<file path="src/rtl/svm_vote_smoother.sv">
// svm_vote_smoother: majority vote over the last WINDOW SVM valence/arousal
// decisions. Each vote result is queued in a small result FIFO.
// Stage 1 updates the window and counts. Stage 2 computes the vote and pushes it.
module svm_vote_smoother #(
  parameter int unsigned WINDOW     = 8,
  parameter int unsigned LOG_WINDOW = $clog2(WINDOW + 1),
  parameter int unsigned FIFO_DEPTH = 4
) (
  input  logic                  clk,
  input  logic                  rst,
  input  logic                  valence,
  input  logic                  arousal,
  input  logic                  din_valid,
  input  logic                  clr,
  output logic [1:0]            quadrant,
  output logic [LOG_WINDOW-1:0] fill,
  output logic                  dout_valid,
  input  logic                  dout_ready,
  output logic                  overflow
);

  localparam int unsigned WPTR_W = (WINDOW > 1) ? $clog2(WINDOW) : 1;
  localparam int unsigned FPTR_W = (FIFO_DEPTH > 1) ? $clog2(FIFO_DEPTH) : 1;
  localparam int unsigned FCNT_W = FPTR_W + 1;

  typedef enum logic {
    IDLE = 1'b0,
    VOTE = 1'b1
  } state_t;

  state_t state;
  state_t state_nxt;
  logic   push_c;

  // Window storage and running state.
  logic [WINDOW-1:0]     win_v;
  logic [WINDOW-1:0]     win_a;
  logic [WPTR_W-1:0]     wptr;
  logic [LOG_WINDOW-1:0] v_cnt;
  logic [LOG_WINDOW-1:0] a_cnt;
  logic                  last_v;
  logic                  last_a;

  logic                  win_full_c;
  logic                  old_v_c;
  logic                  old_a_c;
  logic [LOG_WINDOW-1:0] v_cnt_nxt_c;
  logic [LOG_WINDOW-1:0] a_cnt_nxt_c;
  logic [LOG_WINDOW-1:0] fill_nxt_c;
  logic [WPTR_W-1:0]     wptr_nxt_c;

  // Vote evaluation.
  logic [LOG_WINDOW:0]   v_dbl_c;
  logic [LOG_WINDOW:0]   a_dbl_c;
  logic [LOG_WINDOW:0]   fill_ext_c;
  logic                  v_vote_c;
  logic                  a_vote_c;
  logic [1:0]            push_data_c;

  // Result FIFO.
  logic [1:0]            mem [FIFO_DEPTH];
  logic [FPTR_W-1:0]     rd_ptr;
  logic [FPTR_W-1:0]     wr_ptr;
  logic [FCNT_W-1:0]     f_cnt;

  logic                  pop_c;
  logic                  fifo_full_c;
  logic                  push_ok_c;
  logic                  drop_c;
  logic [FCNT_W-1:0]     f_cnt_nxt_c;
  logic [FPTR_W-1:0]     rd_plus1_c;
  logic [1:0]            head_nxt_c;

  // Sample sequencing state register.
  always_ff @(posedge clk or posedge rst) begin
    if (rst) begin
      state <= IDLE;
    end else begin
      state <= state_nxt;
    end
  end

  // Next state; a vote is pushed on every cycle spent in VOTE.
  always_comb begin
    state_nxt = state;
    push_c    = 1'b0;
    case (state)
      IDLE: begin
        if (din_valid) begin
          state_nxt = VOTE;
        end
      end
      VOTE: begin
        push_c    = 1'b1;
        state_nxt = din_valid ? VOTE : IDLE;
      end
      default: begin
        state_nxt = IDLE;
      end
    endcase
    if (clr) begin
      state_nxt = IDLE;
      push_c    = 1'b0;
    end
  end

  // Next window counts. Once the window is full, the entry under wptr is evicted.
  always_comb begin
    win_full_c  = (fill == LOG_WINDOW'(WINDOW));
    old_v_c     = win_full_c ? win_v[wptr] : 1'b0;
    old_a_c     = win_full_c ? win_a[wptr] : 1'b0;
    v_cnt_nxt_c = v_cnt + LOG_WINDOW'(valence) - LOG_WINDOW'(old_v_c);
    a_cnt_nxt_c = a_cnt + LOG_WINDOW'(arousal) - LOG_WINDOW'(old_a_c);
    fill_nxt_c  = win_full_c ? fill : fill + LOG_WINDOW'(1);
    wptr_nxt_c  = (wptr == WPTR_W'(WINDOW - 1)) ? '0 : wptr + WPTR_W'(1);
  end

  // Stage 1: window entry, pointer, fill and counts update on an accepted sample.
  always_ff @(posedge clk or posedge rst) begin
    if (rst) begin
      win_v  <= '0;
      win_a  <= '0;
      wptr   <= '0;
      fill   <= '0;
      v_cnt  <= '0;
      a_cnt  <= '0;
      last_v <= 1'b0;
      last_a <= 1'b0;
    end else if (clr) begin
      win_v  <= '0;
      win_a  <= '0;
      wptr   <= '0;
      fill   <= '0;
      v_cnt  <= '0;
      a_cnt  <= '0;
      last_v <= 1'b0;
      last_a <= 1'b0;
    end else if (din_valid) begin
      win_v[wptr] <= valence;
      win_a[wptr] <= arousal;
      wptr        <= wptr_nxt_c;
      fill        <= fill_nxt_c;
      v_cnt       <= v_cnt_nxt_c;
      a_cnt       <= a_cnt_nxt_c;
      last_v      <= valence;
      last_a      <= arousal;
    end
  end

  // Majority vote. A tie follows the most recent sample of that class.
  always_comb begin
    v_dbl_c    = {v_cnt, 1'b0};
    a_dbl_c    = {a_cnt, 1'b0};
    fill_ext_c = {1'b0, fill};
    if (v_dbl_c > fill_ext_c) begin
      v_vote_c = 1'b1;
    end else if (v_dbl_c < fill_ext_c) begin
      v_vote_c = 1'b0;
    end else begin
      v_vote_c = last_v;
    end
    if (a_dbl_c > fill_ext_c) begin
      a_vote_c = 1'b1;
    end else if (a_dbl_c < fill_ext_c) begin
      a_vote_c = 1'b0;
    end else begin
      a_vote_c = last_a;
    end
    push_data_c = {v_vote_c, a_vote_c};
  end

  // FIFO control. A pop frees a full FIFO for the push in the same cycle.
  // The registered head is computed ahead of time.
  always_comb begin
    pop_c       = dout_valid & dout_ready;
    fifo_full_c = (f_cnt == FCNT_W'(FIFO_DEPTH));
    push_ok_c   = push_c & (~fifo_full_c | pop_c);
    drop_c      = push_c & fifo_full_c & ~pop_c;
    f_cnt_nxt_c = f_cnt + FCNT_W'(push_ok_c) - FCNT_W'(pop_c);
    rd_plus1_c  = rd_ptr + FPTR_W'(1);
    head_nxt_c  = 2'b00;
    if (f_cnt_nxt_c != '0) begin
      if (pop_c) begin
        head_nxt_c = (f_cnt > FCNT_W'(1)) ? mem[rd_plus1_c] : push_data_c;
      end else if (f_cnt == '0) begin
        head_nxt_c = push_data_c;
      end else begin
        head_nxt_c = mem[rd_ptr];
      end
    end
  end

  // Stage 2: result FIFO storage, pointers, registered head and sticky overflow.
  always_ff @(posedge clk or posedge rst) begin
    if (rst) begin
      rd_ptr     <= '0;
      wr_ptr     <= '0;
      f_cnt      <= '0;
      dout_valid <= 1'b0;
      quadrant   <= 2'b00;
      overflow   <= 1'b0;
      for (int i = 0; i < int'(FIFO_DEPTH); i++) begin
        mem[i] <= 2'b00;
      end
    end else if (clr) begin
      rd_ptr     <= '0;
      wr_ptr     <= '0;
      f_cnt      <= '0;
      dout_valid <= 1'b0;
      quadrant   <= 2'b00;
      overflow   <= 1'b0;
    end else begin
      if (push_ok_c) begin
        mem[wr_ptr] <= push_data_c;
        wr_ptr      <= wr_ptr + FPTR_W'(1);
      end
      if (pop_c) begin
        rd_ptr <= rd_plus1_c;
      end
      if (drop_c) begin
        overflow <= 1'b1;
      end
      f_cnt      <= f_cnt_nxt_c;
      dout_valid <= (f_cnt_nxt_c != '0);
      quadrant   <= head_nxt_c;
    end
  end

endmodule

</file>
<file path="config.mk">
export PLATFORM = ihp-sg13g2
export DESIGN_NAME = svm_vote_smoother
export DESIGN_NICKNAME = d
export VERILOG_FILES = /design/src/rtl/svm_vote_smoother.sv
export SDC_FILE = /design/constraint.sdc
export NUM_CORES = 1
export LEC_CHECK = 0
export BUFFER_PORTS_ARGS = -buffer_cell sg13g2_buf_2
export CAP_MARGIN = 20
export CORE_MARGIN = 20
export CORE_UTILIZATION = 25
export DETAILED_ROUTE_END_ITERATION = 10
export SLEW_MARGIN = 20
export SYNTH_ARGS = -nofsm -noshare
export SYNTH_HDL_FRONTEND = slang
export SYNTH_SLANG_ARGS = --single-unit
</file>
<file path="constraint.sdc">
create_clock -name clk -period 3.5 [get_ports clk]
set_clock_uncertainty 0.15 [all_clocks]
set_input_delay 0.35 -clock clk [delete_from_list [all_inputs] [get_ports clk]]
set_output_delay 0.35 -clock clk [all_outputs]
set_load 0.05 [all_outputs]
</file>
<file path="ihp-sg13g2_excerpts/config.mk">
# From ihp-sg13g2/config.mk (excerpt)
# The design's config.mk overrides what is set with ?=.
export DONT_USE_CELLS += \
sg13g2_lgcp_1 \
sg13g2_sighold \
sg13g2_slgcp_1 \
sg13g2_dfrbp_2
export IO_PLACER_V ?= Metal2
export IO_PLACER_H ?= Metal3
export CORE_MARGIN ?= 17.5
export PLACE_DENSITY ?= 0.65
export MIN_ROUTING_LAYER    ?= Metal2
export MAX_ROUTING_LAYER    ?= Metal5
</file>
<file path="ihp-sg13g2_excerpts/tech.lef">
# From ihp-sg13g2/lef/sg13g2_tech.lef (excerpt)
LAYER Metal1
  TYPE ROUTING ;
  DIRECTION HORIZONTAL ;
  PITCH 0.42 ;
  WIDTH 0.16 ;
END Metal1
LAYER Metal2
  TYPE ROUTING ;
  DIRECTION VERTICAL ;
  PITCH 0.48 ;
  WIDTH 0.20 ;
END Metal2
LAYER Metal3
  TYPE ROUTING ;
  DIRECTION HORIZONTAL ;
  PITCH 0.42 ;
  WIDTH 0.20 ;
END Metal3
LAYER Metal4
  TYPE ROUTING ;
  DIRECTION VERTICAL ;
  PITCH 0.48 ;
  WIDTH 0.20 ;
END Metal4
LAYER Metal5
  TYPE ROUTING ;
  DIRECTION HORIZONTAL ;
  PITCH 0.42 ;
  WIDTH 0.20 ;
END Metal5
# From ihp-sg13g2/lef/sg13g2_stdcell.lef (excerpt)
SITE CoreSite
  CLASS CORE ;
  SIZE 0.48 BY 3.78 ;
END CoreSite
</file>
<file path="ihp-sg13g2_excerpts/setRC.tcl">
# From ihp-sg13g2/setRC.tcl (excerpt)
# kohm/um and pF/um, for estimates until the routed wires are extracted.
set_layer_rc -layer Metal2 -resistance 2.53519E-03 -capacitance 1.69121E-04
set_layer_rc -layer Metal3 -resistance 1.54329E-03 -capacitance 1.82832E-04
set_layer_rc -layer Metal4 -resistance 6.31424E-04 -capacitance 1.66454E-04
set_layer_rc -layer Metal5 -resistance 6.84051E-04 -capacitance 8.57431E-05
set_wire_rc -signal -resistance 2.07259E-03 -capacitance 1.73072E-04
set_wire_rc -clock -resistance 2.48603E-03 -capacitance 1.44812E-04
</file>
<file path="ihp-sg13g2_excerpts/cells.lib">
/* Parts of the Liberty data used for synthesis and timing (excerpt, values as in the source). It
   holds, for a selection of cell families, the type with the most instances after synthesis of the
   first run. Some cells of the worst setup path after synthesis of the first run are included. Some
   of that path's arcs have their delay table, with only the index points near the path's slews and
   loads. Of an arc's conditions, only those that set its delay on the path are kept. The other
   tables are samples, cut to their first index points. Other cells, attributes and tables are
   omitted. */
/* ihp-sg13g2/lib/sg13g2_stdcell_typ_1p20V_25C.lib */
library (sg13g2_stdcell_typ_1p20V_25C) {
  delay_model : table_lookup;
  capacitive_load_unit (1,pf);
  leakage_power_unit : "1pW";
  time_unit : "1ns";
  voltage_unit : "1V";
  nom_temperature : 25;
  nom_voltage : 1.2;
  operating_conditions (sg13g2_stdcell_typ_1p20V_25C) {
    process : 1;
    temperature : 25;
    voltage : 1.2;
  }
  power_lut_template (POWER_7x7ds1) {
    variable_1 : input_transition_time;
    variable_2 : total_output_net_capacitance;
  }
  lu_table_template (TIMING_DELAY_7x7ds1) {
    variable_1 : input_net_transition;
    variable_2 : total_output_net_capacitance;
  }
  power_lut_template (passive_POWER_7x1ds1) {
    variable_1 : input_transition_time;
  }
  cell (sg13g2_dfrbpq_1) {
    area : 48.9888;
    cell_leakage_power : 510.516;
    pin (Q) {
      direction : "output";
      function : "IQ";
      timing () {
        related_pin : "CLK";
        timing_sense : non_unate;
        timing_type : rising_edge;
        cell_rise (TIMING_DELAY_7x7ds1) {
          index_1 ("0.0186, 0.0966");
          index_2 ("0.039, 0.0648, 0.108");
          values ( \
            "0.264872, 0.336742, 0.456284", \
            "0.303134, 0.374646, 0.494267" \
          );
        }
      }
    }
    pin (CLK) {
      direction : "input";
      capacitance : 0.00276968;
      internal_power () {
        rise_power (passive_POWER_7x1ds1) {
          index_1 ("0.0186, 0.0966");
          values ( \
            "0.0110468, 0.0106605" \
          );
        }
      }
    }
    pin (D) {
      direction : "input";
      capacitance : 0.00141962;
    }
    pin (RESET_B) {
      direction : "input";
      capacitance : 0.00508666;
    }
    ff (IQ,IQN) {
      clear : "RESET_B'";
      clocked_on : "CLK";
      next_state : "D";
    }
  }
  cell (sg13g2_inv_4) {
    area : 10.8864;
    pin (Y) {
      direction : "output";
      function : "!(A)";
      timing () {
        related_pin : "A";
        timing_sense : negative_unate;
        timing_type : combinational;
        cell_fall (TIMING_DELAY_7x7ds1) {
          index_1 ("0.0966, 0.174, 0.3294");
          index_2 ("0.001, 0.0936, 0.156");
          values ( \
            "0.0319803, 0.117677, 0.155566", \
            "0.0399339, 0.151627, 0.196367", \
            "0.0498548, 0.202455, 0.260076" \
          );
        }
      }
    }
    pin (A) {
      direction : "input";
      capacitance : 0.0112211;
    }
  }
  cell (sg13g2_mux2_2) {
    area : 19.9584;
    pin (X) {
      direction : "output";
      function : "(!S*A0)+(S*A1)";
      timing () {
        related_pin : "S";
        timing_sense : negative_unate;
        timing_type : combinational;
        when : "(A0 * !A1)";
        cell_fall (TIMING_DELAY_7x7ds1) {
          index_1 ("0.174, 0.3294");
          index_2 ("0.001, 0.0468");
          values ( \
            "0.214624, 0.293276", \
            "0.245266, 0.323874" \
          );
        }
      }
    }
    pin (A0) {
      direction : "input";
      capacitance : 0.00277208;
    }
    pin (A1) {
      direction : "input";
      capacitance : 0.00287527;
    }
    pin (S) {
      direction : "input";
      capacitance : 0.00504218;
    }
  }
  cell (sg13g2_nand2_1) {
    area : 7.2576;
    cell_leakage_power : 81.2456;
    pin (Y) {
      direction : "output";
      function : "!(A*B)";
    }
    pin (A) {
      direction : "input";
      capacitance : 0.00288593;
    }
    pin (B) {
      direction : "input";
      capacitance : 0.00297812;
    }
  }
  cell (sg13g2_nand2b_1) {
    area : 9.072;
    pin (Y) {
      direction : "output";
      function : "!(!A_N*B)";
      timing () {
        related_pin : "B";
        timing_sense : negative_unate;
        timing_type : combinational;
        cell_fall (TIMING_DELAY_7x7ds1) {
          index_1 ("0.174, 0.3294");
          index_2 ("0.001, 0.0234");
          values ( \
            "0.0754259, 0.198831", \
            "0.0940075, 0.24977" \
          );
        }
      }
    }
    pin (A_N) {
      direction : "input";
      capacitance : 0.00224218;
    }
    pin (B) {
      direction : "input";
      capacitance : 0.00302537;
    }
  }
  cell (sg13g2_nor2_1) {
    area : 7.2576;
    cell_leakage_power : 82.9235;
    pin (Y) {
      direction : "output";
      function : "!(A+B)";
      internal_power () {
        related_pin : "B";
        rise_power (POWER_7x7ds1) {
          index_1 ("0.0186, 0.0966, 0.174");
          index_2 ("0.001, 0.0234, 0.039");
          values ( \
            "0.00214703, 0.00254861, 0.00255102", \
            "0.00206685, 0.00230515, 0.00233929", \
            "0.00221496, 0.00228389, 0.00230219" \
          );
        }
      }
    }
    pin (A) {
      direction : "input";
      capacitance : 0.00304068;
    }
    pin (B) {
      direction : "input";
      capacitance : 0.00291906;
    }
  }
  cell (sg13g2_nor4_2) {
    area : 21.7728;
    pin (Y) {
      direction : "output";
      function : "!(A+B+C+D)";
      timing () {
        related_pin : "C";
        timing_sense : negative_unate;
        timing_type : combinational;
        cell_rise (TIMING_DELAY_7x7ds1) {
          index_1 ("0.0186, 0.0966, 0.174");
          index_2 ("0.001, 0.0468");
          values ( \
            "0.0914896, 0.366506", \
            "0.115165, 0.392629", \
            "0.13108, 0.416917" \
          );
        }
      }
      timing () {
        related_pin : "D";
        timing_sense : negative_unate;
        timing_type : combinational;
        cell_rise (TIMING_DELAY_7x7ds1) {
          index_1 ("0.0186, 0.0966");
          index_2 ("0.001, 0.0468, 0.078");
          values ( \
            "0.0622659, 0.339914, 0.524625", \
            "0.0865372, 0.365531, 0.550956" \
          );
        }
      }
    }
    pin (A) {
      direction : "input";
      capacitance : 0.00575888;
    }
    pin (B) {
      direction : "input";
      capacitance : 0.00571716;
    }
    pin (C) {
      direction : "input";
      capacitance : 0.00567206;
    }
    pin (D) {
      direction : "input";
      capacitance : 0.00553397;
    }
  }
  cell (sg13g2_o21ai_1) {
    area : 9.072;
    cell_leakage_power : 126.64;
    pin (Y) {
      direction : "output";
      function : "!((A1+A2)*B1)";
    }
    pin (A1) {
      direction : "input";
      capacitance : 0.00337155;
    }
    pin (A2) {
      direction : "input";
      capacitance : 0.0033406;
    }
    pin (B1) {
      direction : "input";
      capacitance : 0.00320963;
    }
  }
}
</file>
# Word-level counts from Yosys, hierarchy flattened

Index checks and enable logic that the tools add are counted.

Flip-flop bits (word level): 53
Bits of input ports: 7
Output and inout port bits: 8
Word-level logic and storage cells: 123

$add $sub $neg: 10
$lt $le $gt $ge: 11
Eq/ne operators: 4
Mux-type cells: 58
Bitwise gates (word level): 11
Reductions and logical operators: 10

Operators by type and width:

| operator              | number |
|---|---|
| $mux W8               | 4 |
| $mux W2               | 14 |
| $mux W4               | 7 |
| $bwmux W8             | 3 |
| $mux W1               | 20 |
| $mux W3               | 4 |
| $gt A5 B4 Y1          | 2 |
| $lt A5 B4 Y1          | 2 |
| $ge A3 B3 Y1 const B  | 3 |
| $not A2 Y3            | 3 |
| $add A4 B1 Y4         | 2 |
| $bmux W2 S2           | 2 |
| $reduce_bool A2 Y1    | 4 |
| $sub A4 B1 Y4         | 2 |
| $bmux W1 S3           | 2 |
| $eq A3 B3 Y1 const B  | 2 |
| $add A2 B1 Y2 const B | 2 |
| $add A4 B1 Y4 const B | 1 |
| $and A1 B1 Y1         | 4 |
| $demux W2 S2          | 1 |
| $eq A4 B4 Y1 const B  | 1 |
| $lt A3 B4 Y1 const B  | 1 |
| $reduce_and A2 Y1     | 2 |
| $add A3 B1 Y3         | 1 |
| other kinds (12)      | 15 |

# Depth between registers and ports, before layout

Gate-level depths: netlist of the first run.

Word-level depth: 9
Mapped depth: 7
Gate-level depth less buffers: 6

# Worst setup path after synthesis of the first run

Ideal clock, no wire load.

Path type: register to register
Start point: register fill[3]
End point: register a_cnt[2]
Data arrival time: 1.258 ns
Required time: 3.232 ns
Setup slack: 1.974 ns
Stages on the path, launching flop included: 7
Path buffers: 0
Clock period less this slack: 1.526 ns
Cells stage by stage: dfrbpq_1 inv_4 nor4_2 nand2b_1 nor4_2 mux2_2 mux2_1

Word-level cells in the longest chain between the ends: 5

Ends and longest elaborated chain:

| element                  | RTL line | source |
|---|---|---|
| start: declaration       | 16       | `output logic [LOG_WINDOW-1:0] fill,` |
| start signal: assignment | 142      | `fill <= fill_nxt_c;` |
| $eq A4 B4 Y1             | 109      | `win_full_c = (fill == LOG_WINDOW'(WINDOW));` |
| $mux W1                  | 111      | `old_a_c = win_full_c ? win_a[wptr] : 1'b0;` |
| $sub A4 B1 Y4            | 113      | `a_cnt_nxt_c = a_cnt + LOG_WINDOW'(arousal) - LOG_WINDOW'(old_a_c);` |
| $mux W4                  | 138      | `end else if (din_valid) begin` |
| $mux W4                  | 129      | `end else if (clr) begin` |
| end signal: assignment   | 144      | `a_cnt <= a_cnt_nxt_c;` |
| end: declaration         | 40       | `logic [LOG_WINDOW-1:0] a_cnt;` |

Every way passes these cells. The select of a mux whose other input is x is not followed.
A chain may end at the register's enable or synchronous reset.

# Worst setup path in the final report of the first run

Start point: register wptr[0]
End point: register a_cnt[1]

Word-level cells in the longest chain between the ends: 6

Ends and longest elaborated chain:

| element                       | RTL line | source |
|---|---|---|
| start: declaration            | 38       | `logic [WPTR_W-1:0] wptr;` |
| start signal: assignment      | 141      | `wptr <= wptr_nxt_c;` |
| $bmux W1 S3                   | 111      |  |
| $mux W1 (implied by the code) | 111      |  |
| $mux W1                       | 111      |  |
| $sub A4 B1 Y4                 | 113      |  |
| $mux W4                       | 138      |  |
| $mux W4                       | 129      |  |

Every way passes these cells. The select of a mux whose other input is x is not followed.

# Cells and area after synthesis of the first run, for the excerpt's cell types

Instances and area:

| cell type        | number | area of all instances (um2) |
|---|---|---|
| dfrbpq_1         | 53     | 2596.4 |
| nor2_1           | 40     | 290.3 |
| nand2_1          | 36     | 261.3 |
| o21ai_1          | 27     | 244.9 |
| nand2b_1         | 13     | 117.9 |
| mux2_2           | 3      | 59.9 |
| nor4_2           | 2      | 43.5 |
| inv_4            | 1      | 10.9 |
| other types (23) | 142    | 1747.1 |
| all cells        | 317    | 5372.3 |

# Worst setup path after synthesis of the first run, arc by arc

Ideal clock, no wire load.

Path type: register to register
Clock arrival at the launching flip-flop: 0.0000 ns

Arc by arc:

| cell type | pins   | edge in and out | slew at the input (ns) | fanout | output load (pF) | arc delay (ns) |
|---|---|---|---|---|---|---|
| dfrbpq_1  | CLK->Q | rise->rise      | 0.0000                 | 4      | 0.0676           | 0.3356 |
| inv_4     | A->Y   | rise->fall      | 0.2805                 | 4      | 0.0169           | 0.0708 |
| nor4_2    | D->Y   | fall->rise      | 0.0554                 | 5      | 0.0149           | 0.1580 |
| nand2b_1  | B->Y   | rise->fall      | 0.1974                 | 1      | 0.0056           | 0.1048 |
| nor4_2    | C->Y   | fall->rise      | 0.0667                 | 5      | 0.0213           | 0.2284 |
| mux2_2    | S->X   | rise->fall      | 0.2387                 | 1      | 0.0050           | 0.2343 |
| mux2_1    | S->X   | fall->rise      | 0.0404                 | 1      | 0.0014           | 0.1261 |

Data arrival time: 1.2580 ns
Required time: 3.2320 ns
Setup slack: 1.9740 ns

==> results.json, run 1 <==
{
  "syn_area_mm2": 0.00537,
  "avgSynthCellArea_um2": 16.9,
  "hold_depth": 2,
  "cap_viol_max_count": 0,
  "start_kind": "flip-flop",
  "ys_seq_elements": 53,
  "syn_to_final_growth_pct": 6.79,
  "root_buffer": "buf_8",
  "n_tap_cell": 0,
  "intPower_uw": 1140,
  "grt_pass1_vias": 2243,
  "synthCells": 317,
  "ios": 15,
  "antenna_left": 0,
  "clock_power_share_pct": 24.0,
  "clock.fmax_ghz": 0.614,
  "critPathCaptureType": "flip-flop",
  "fin_ws_ns": 1.87,
  "synthFlopType": "dfrbpq_1",
  "via_count": 2196,
  "setup_tns_ns": 0,
  "pre_cts_ws_ns": 1.83,
  "seq_power_share_pct": 64.7,
  "min_from": "last_a",
  "gp_congestion": 0.464,
  "status": "completed",
  "crit_start": "wptr[0]",
  "initial_core_util_pct": 25.5,
  "required_ns": 3.41,
  "rows": 38,
  "ctsHoldBuffers": 0,
  "worstPathMaxFanout": 7,
  "io_buffers": 14,
  "power_uw": 1390,
  "via_per_inst": 6.27,
  "die_y_um": 187,
  "n_antenna_cell": 0,
  "clock_latency_ns": 0.17,
  "tightest_slew_ns": 0.439,
  "drc": 0,
  "drive_gt1_share_pct": 8.57,
  "path_clk_slew_ns": 0.03,
  "power_frac_comb_pct": 11.3,
  "p_leak_uw": 0.976,
  "cts_setup_buffers": 0,
  "dieArea_mm2": 0.0348,
  "worstPathArrival_ns": 1.54,
  "die_x_um": 187,
  "ys_types": 31,
  "hold_viol": 0,
  "grt_pass1_wl_um": 13600,
  "grt_max_degree": 9,
  "post_drt_wl_per_cell_um": 24.4,
  "layout.nets": 356,
  "n_fill_cell": 1429,
  "cts_inserted_buffers": 9,
  "cts.sinks": 53,
  "drtIter0Drc": 78,
  "worstSetupPathType": "reg -> reg",
  "postCtsResizedCells": 0,
  "antenna_found_initial": 0,
  "firstDrtPassIters": 4,
  "hpwlAfterDp_um": 6610,
  "track_usage_pct": 3.41,
  "power_density_mw_per_mm2": 243,
  "r2r-start": "wptr[0]",
  "synth_nets": 324,
  "setup_viol_count_final": 0,
  "ys_seq_area_share_pct": 48.3,
  "fin_crit_sh_pct": 46.5,
  "overflow": 0,
  "p_sw_uw": 255,
  "rsz0062_at_grt": "false",
  "maxSlewHeadroom_pct": 82.5,
  "synth_warnings": 1,
  "min_period_ns": 1.63,
  "routed_wl_um": 8520,
  "drv_fanout": 0,
  "reg2reg_depth": 6,
  "switching_share_pct": 18.3,
  "cts_buffer_depth": 2,
  "slew_violations": 0,
  "hp-class": "reg -> reg",
  "peakVddDrop_mv": 1.61,
  "core_area_mm2": 0.0210,
  "cts_tree": "done",
  "h-tree-depth": 3
}
-- final timing paths --
kind,endpoint,slack [ns]
hold reg to reg,last_a,0.15
min in group asynchronous,wptr[1],0.38
max in group asynchronous,fill[0],2.08
hold / removal,last_a,0.15
setup / recovery,a_cnt[1],1.87
setup reg to reg,a_cnt[1],1.87
-- cell usage after synthesis (all sizes together), types with 7 or more instances --
master  count  area [µm²]
a21oi      20         181
buf        16         158
dfrbpq     53        2600
inv        11        65.3
mux2       23         423
nand2      36         261
nand2b     14         132
nand3       7        63.5
nor2       40         290
nor2b      13         118
o21ai      27         245
or2         7        63.5
xnor2       9         131
xor2        8         116
-- placed cells by master (no fill, tap or decap), types with 7 or more instances in the layout --
cell / instances
dfrbpq_1: 53
nor2_1: 40
nand2_1: 36
o21ai_1: 27
buf_1: 23
a21oi_1: 20
mux2_1: 20
buf_2: 14
nand2b_1: 13
inv_1: 13
nor2b_1: 13
xnor2_1: 9
buf_8: 9
xor2_1: 8
nand3_1: 7
or2_1: 7
-- metrics by stage --
| stage | hold WS, ns | instances | instance area, µm² | utilization (%) |
|---|---|---|---|---|
| finish | 0.151 | 350 | 5740 | 27.3 |
| global route | 0.170 | 350 | 5740 | 27.3 |
| CTS | 0.153 | 350 | 5740 | 27.3 |
| detailed placement | 0.145 | 338 | 5510 | 26.2 |
| global placement | 0.141 | 338 | 5510 | 26.2 |
| floorplan | 0.122 | 317 | 5370 | - |
-- kinds of logic (layout without fill, tap and decap cells) --
| family | count (synthesis) | in the layout | synth area share [%] |
|---|---|---|---|
| buffers and inverters | 27 | 60 | 4.15 |
| flip-flops | 53 | 53 | 48.3 |
| multiplexers | 28 | 28 | 11.4 |
| AO/OA/AOI/OAI | 56 | 56 | 10.0 |
| XOR/XNOR | 17 | 17 | 4.59 |
| AND/OR/NAND/NOR | 136 | 136 | 21.5 |
-- power groups by stage --
stage / Clock (µW) / Sequential [µW] / Combinational, µW
6_report: 335 / 902 / 158
5_1_grt: 364 / 906 / 172
4_1_cts: 342 / 902 / 159
3_5_place_dp: 0 / 910 / 159
3_3_place_gp: 0 / 909 / 155
2_1_floorplan: 0 / 915 / 115
-- worst max-delay path, cell delays in order (launching register included) --
cell and delay [ns]:
dfrbpq_1 0.27, buf_1 0.20, mux2_1 0.14, nor2_1 0.04, nor4_2 0.33, mux2_2 0.26, mux2_1 0.13
-- final cells by class --
class / count / area [µm²] / area share, %
Clock inverter: 3 / 16.3 / 0.285
Multi-Input combinational cell: 237 / 2550 / 44.5
Inverter: 11 / 65.3 / 1.14
Clock buffer: 9 / 212 / 3.70
Timing Repair Buffer: 37 / 294 / 5.12
Sequential cell: 53 / 2600 / 45.3
-- state kept, by name, indices dropped and copies added, names as in the netlist, 3 cells and up --
signal and flops:
fill 4, v_cnt 4, mem 8, win_a 8, a_cnt 4, f_cnt 3
wptr 3, win_v 8
-- layer usage --
metal | up-vias | global-route usage, % | wire [µm]
Metal1 | 1187 | - | -
Metal2 | 986 | 8.57 | 4690
Metal5 | - | 0 | 0
Metal4 | 0 | 0 | 106
Metal3 | 23 | 5.42 | 3730
No activity file was read; power rests on OpenSTA's default activity.
==> inputs of run 2 (changes only) <==
- clock period: 3.5 -> 1.4 ns (I/O delays scaled with it)
==> run 2 against run 1 <==
Effect of this change:
- total power grew to 2.6 times the previous value
- worst setup slack got worse by 1.9 ns
- hold slack worse by 0.14 ns
- sequential power up 150%
- die area unchanged
- sequential cell count did not move
- critical path depth up 1
- via count is 4.7% higher
- the run now ends with negative setup slack unresolved
- largest power group unchanged
- routed wire length grew 2.1%
- fmax is 16% higher
==> results.json, run 2 (synthesized netlist as in run 1, its figures left out) <==
{
  "status": "finished with violations",
  "violations": "negative setup slack",
  "use_metal3_pct": 6.23,
  "initial_core_util_pct": 25.5,
  "placed_area_mm2": 0.00570,
  "final_cell_mix": "dfrbpq_1 (48), buf_1 (44), nor2_1 (39), nand2_1 (35), o21ai_1 (27)",
  "critPathCaptureType": "flip-flop",
  "rsz0062_at_grt": "true",
  "p_leak_uw": 0.964,
  "r2r-start": "wptr[0]",
  "drc": 0,
  "top_usage_layer": "Metal2",
  "grtUsagemetal2_pct": 8.70,
  "cap_viol_max_count": 0,
  "setup_viol_count_final": 1,
  "routed_wl_um": 8700,
  "core_area_mm2": 0.0210,
  "n_tap_cell": 0,
  "drv_fanout": 0,
  "path_clk_slew_ns": 0.03,
  "crit_chain": "mux2_1 -> o21ai_1 -> nor2b_1 -> nor4_2 -> buf_8 -> mux2_2 -> mux2_1",
  "overflow": 0,
  "firstDrtPassIters": 6,
  "fin_crit_sh_pct": 100,
  "hp-class": "in -> reg",
  "crit_path_end": "a_cnt[3]",
  "peakVddDrop_mv": 11.7,
  "layout.nets": 380,
  "power_density_mw_per_mm2": 593,
  "drtIter0Drc": 80,
  "die_y_um": 187,
  "n_fill_cell": 1405,
  "maxSlewHeadroom_pct": 88.9,
  "antenna_found_initial": 0,
  "tightest_slew_ns": 0.277,
  "clock.fmax_ghz": 0.713,
  "syn_to_final_growth_pct": 11.9,
  "rows": 38,
  "r2r_end": "a_cnt[3]",
  "hold_viol": 0,
  "fin_ws_ns": -0.00164,
  "via_per_inst": 6.08,
  "largestRegisters": "mem x8, win_a x8, win_v x8",
  "slowest_delay_ns": 0.21,
  "min_period_ns": 1.40,
  "cts_tree": "done",
  "via_count": 2300,
  "track_usage_pct": 3.67,
  "n_antenna_cell": 0,
  "ios": 15,
  "worstSetupPathType": "reg -> reg",
  "cts_inserted_buffers": 9,
  "multi_input_area_mm2": 0.00257,
  "setup_tns_ns": -0.00164,
  "antenna_left": 0,
  "use_metal4_pct": 0,
  "h-tree-depth": 3,
  "worstPathMaxFanout": 5,
  "dieArea_mm2": 0.0348,
  "required_ns": 1.31,
  "crit_start": "wptr[0]",
  "grt_pass1_wl_um": 14700,
  "grt_max_degree": 9,
  "wl_metal4_um": 199,
  "metal3_length_um": 3990,
  "cts.sinks": 53,
  "post_drt_wl_per_cell_um": 23.0,
  "r2r_slack_ns": -0.002,
  "ctsHoldBuffers": 0,
  "drive_gt1_share_pct": 12.2,
  "seq_area_mm2": 0.00261,
  "die_x_um": 187,
  "reg2reg_depth": 7,
  "grt_pass1_vias": 2413,
  "worstPathArrival_ns": 1.31,
  "fin_area_mm2": 0.00601,
  "crit_path_top_delay_cell": "dfrbpq_2",
  "clock_latency_ns": 0.18,
  "gp_congestion": 0.476,
  "utilization_pct": 28.6,
  "io_buffers": 14,
  "start_kind": "flip-flop",
  "root_buffer": "buf_8",
  "cp_common_cell": "mux2_1",
  "cts_buffer_depth": 2,
  "slew_violations": 0,
  "final_common_cell": "dfrbpq_1",
  "hpwlAfterDp_um": 6670,
  "wl_metal2_um": 4510
}
## run 2: cell count changes in the layout (fill, tap and decap cells not counted), sizes merged
cell and change:
buf +28
## run 2: critical path: cells and delay by family, from the launching register on
family                 cells  cell delay, ns
flip-flops                 1            0.21
buffers and inverters      1            0.13
AND/OR/NAND/NOR            2            0.27
multiplexers               3            0.47
AO/OA/AOI/OAI              1            0.06
## run 2: what timing repair did
action / 4_1_cts / 5_1_grt
endpoints found under the setup margin: 7 / 8
gates resized for setup: 2 / 4
setup buffers: 2 / 2
## run 2: final cells by class
cell class | count | share of cell area (%)
clock inverter | 3 | 0.272
sequential | 53 | 43.3
timing repair buffer | 61 | 8.57
multi-input combinational | 237 | 42.7
clock buffer | 13 | 4.01
inverter | 11 | 1.12
## run 2: metal layers
layer,up-vias,share of wire (%)
Metal1,1241,-
Metal2,1015,52
Metal3,44,46
Metal4,0,2.3
Metal5,-,0
## run 2: worst min-delay path by stage
stage,end,start,cells after the start
floorplan,last_a,arousal,2
global placement,overflow,overflow,2
detailed placement,overflow,overflow,2
CTS,wr_ptr[1],clr,2
global route,wr_ptr[1],clr,2
finish,wr_ptr[1],clr,2
## run 2: metrics by stage
stage / hold slack, ns / setup WS, ns / instances / total power (µW)
3_5_place_dp: 0.130 / -0.0455 / 358 / 2690
4_1_cts: 0.0182 / -0.00330 / 376 / 3590
2_1_floorplan: 0.106 / -0.0277 / 317 / 2580
3_3_place_gp: 0.132 / -0.0280 / 358 / 2670
5_1_grt: 0.0277 / -0.0598 / 378 / 3700
6_report: 0.0156 / -0.00164 / 378 / 3570
## run 2: report_power, final
group | switching [µW] | internal, µW
combinational | 225 | 195
clock | 383 | 512
sequential | 58.9 | 2190
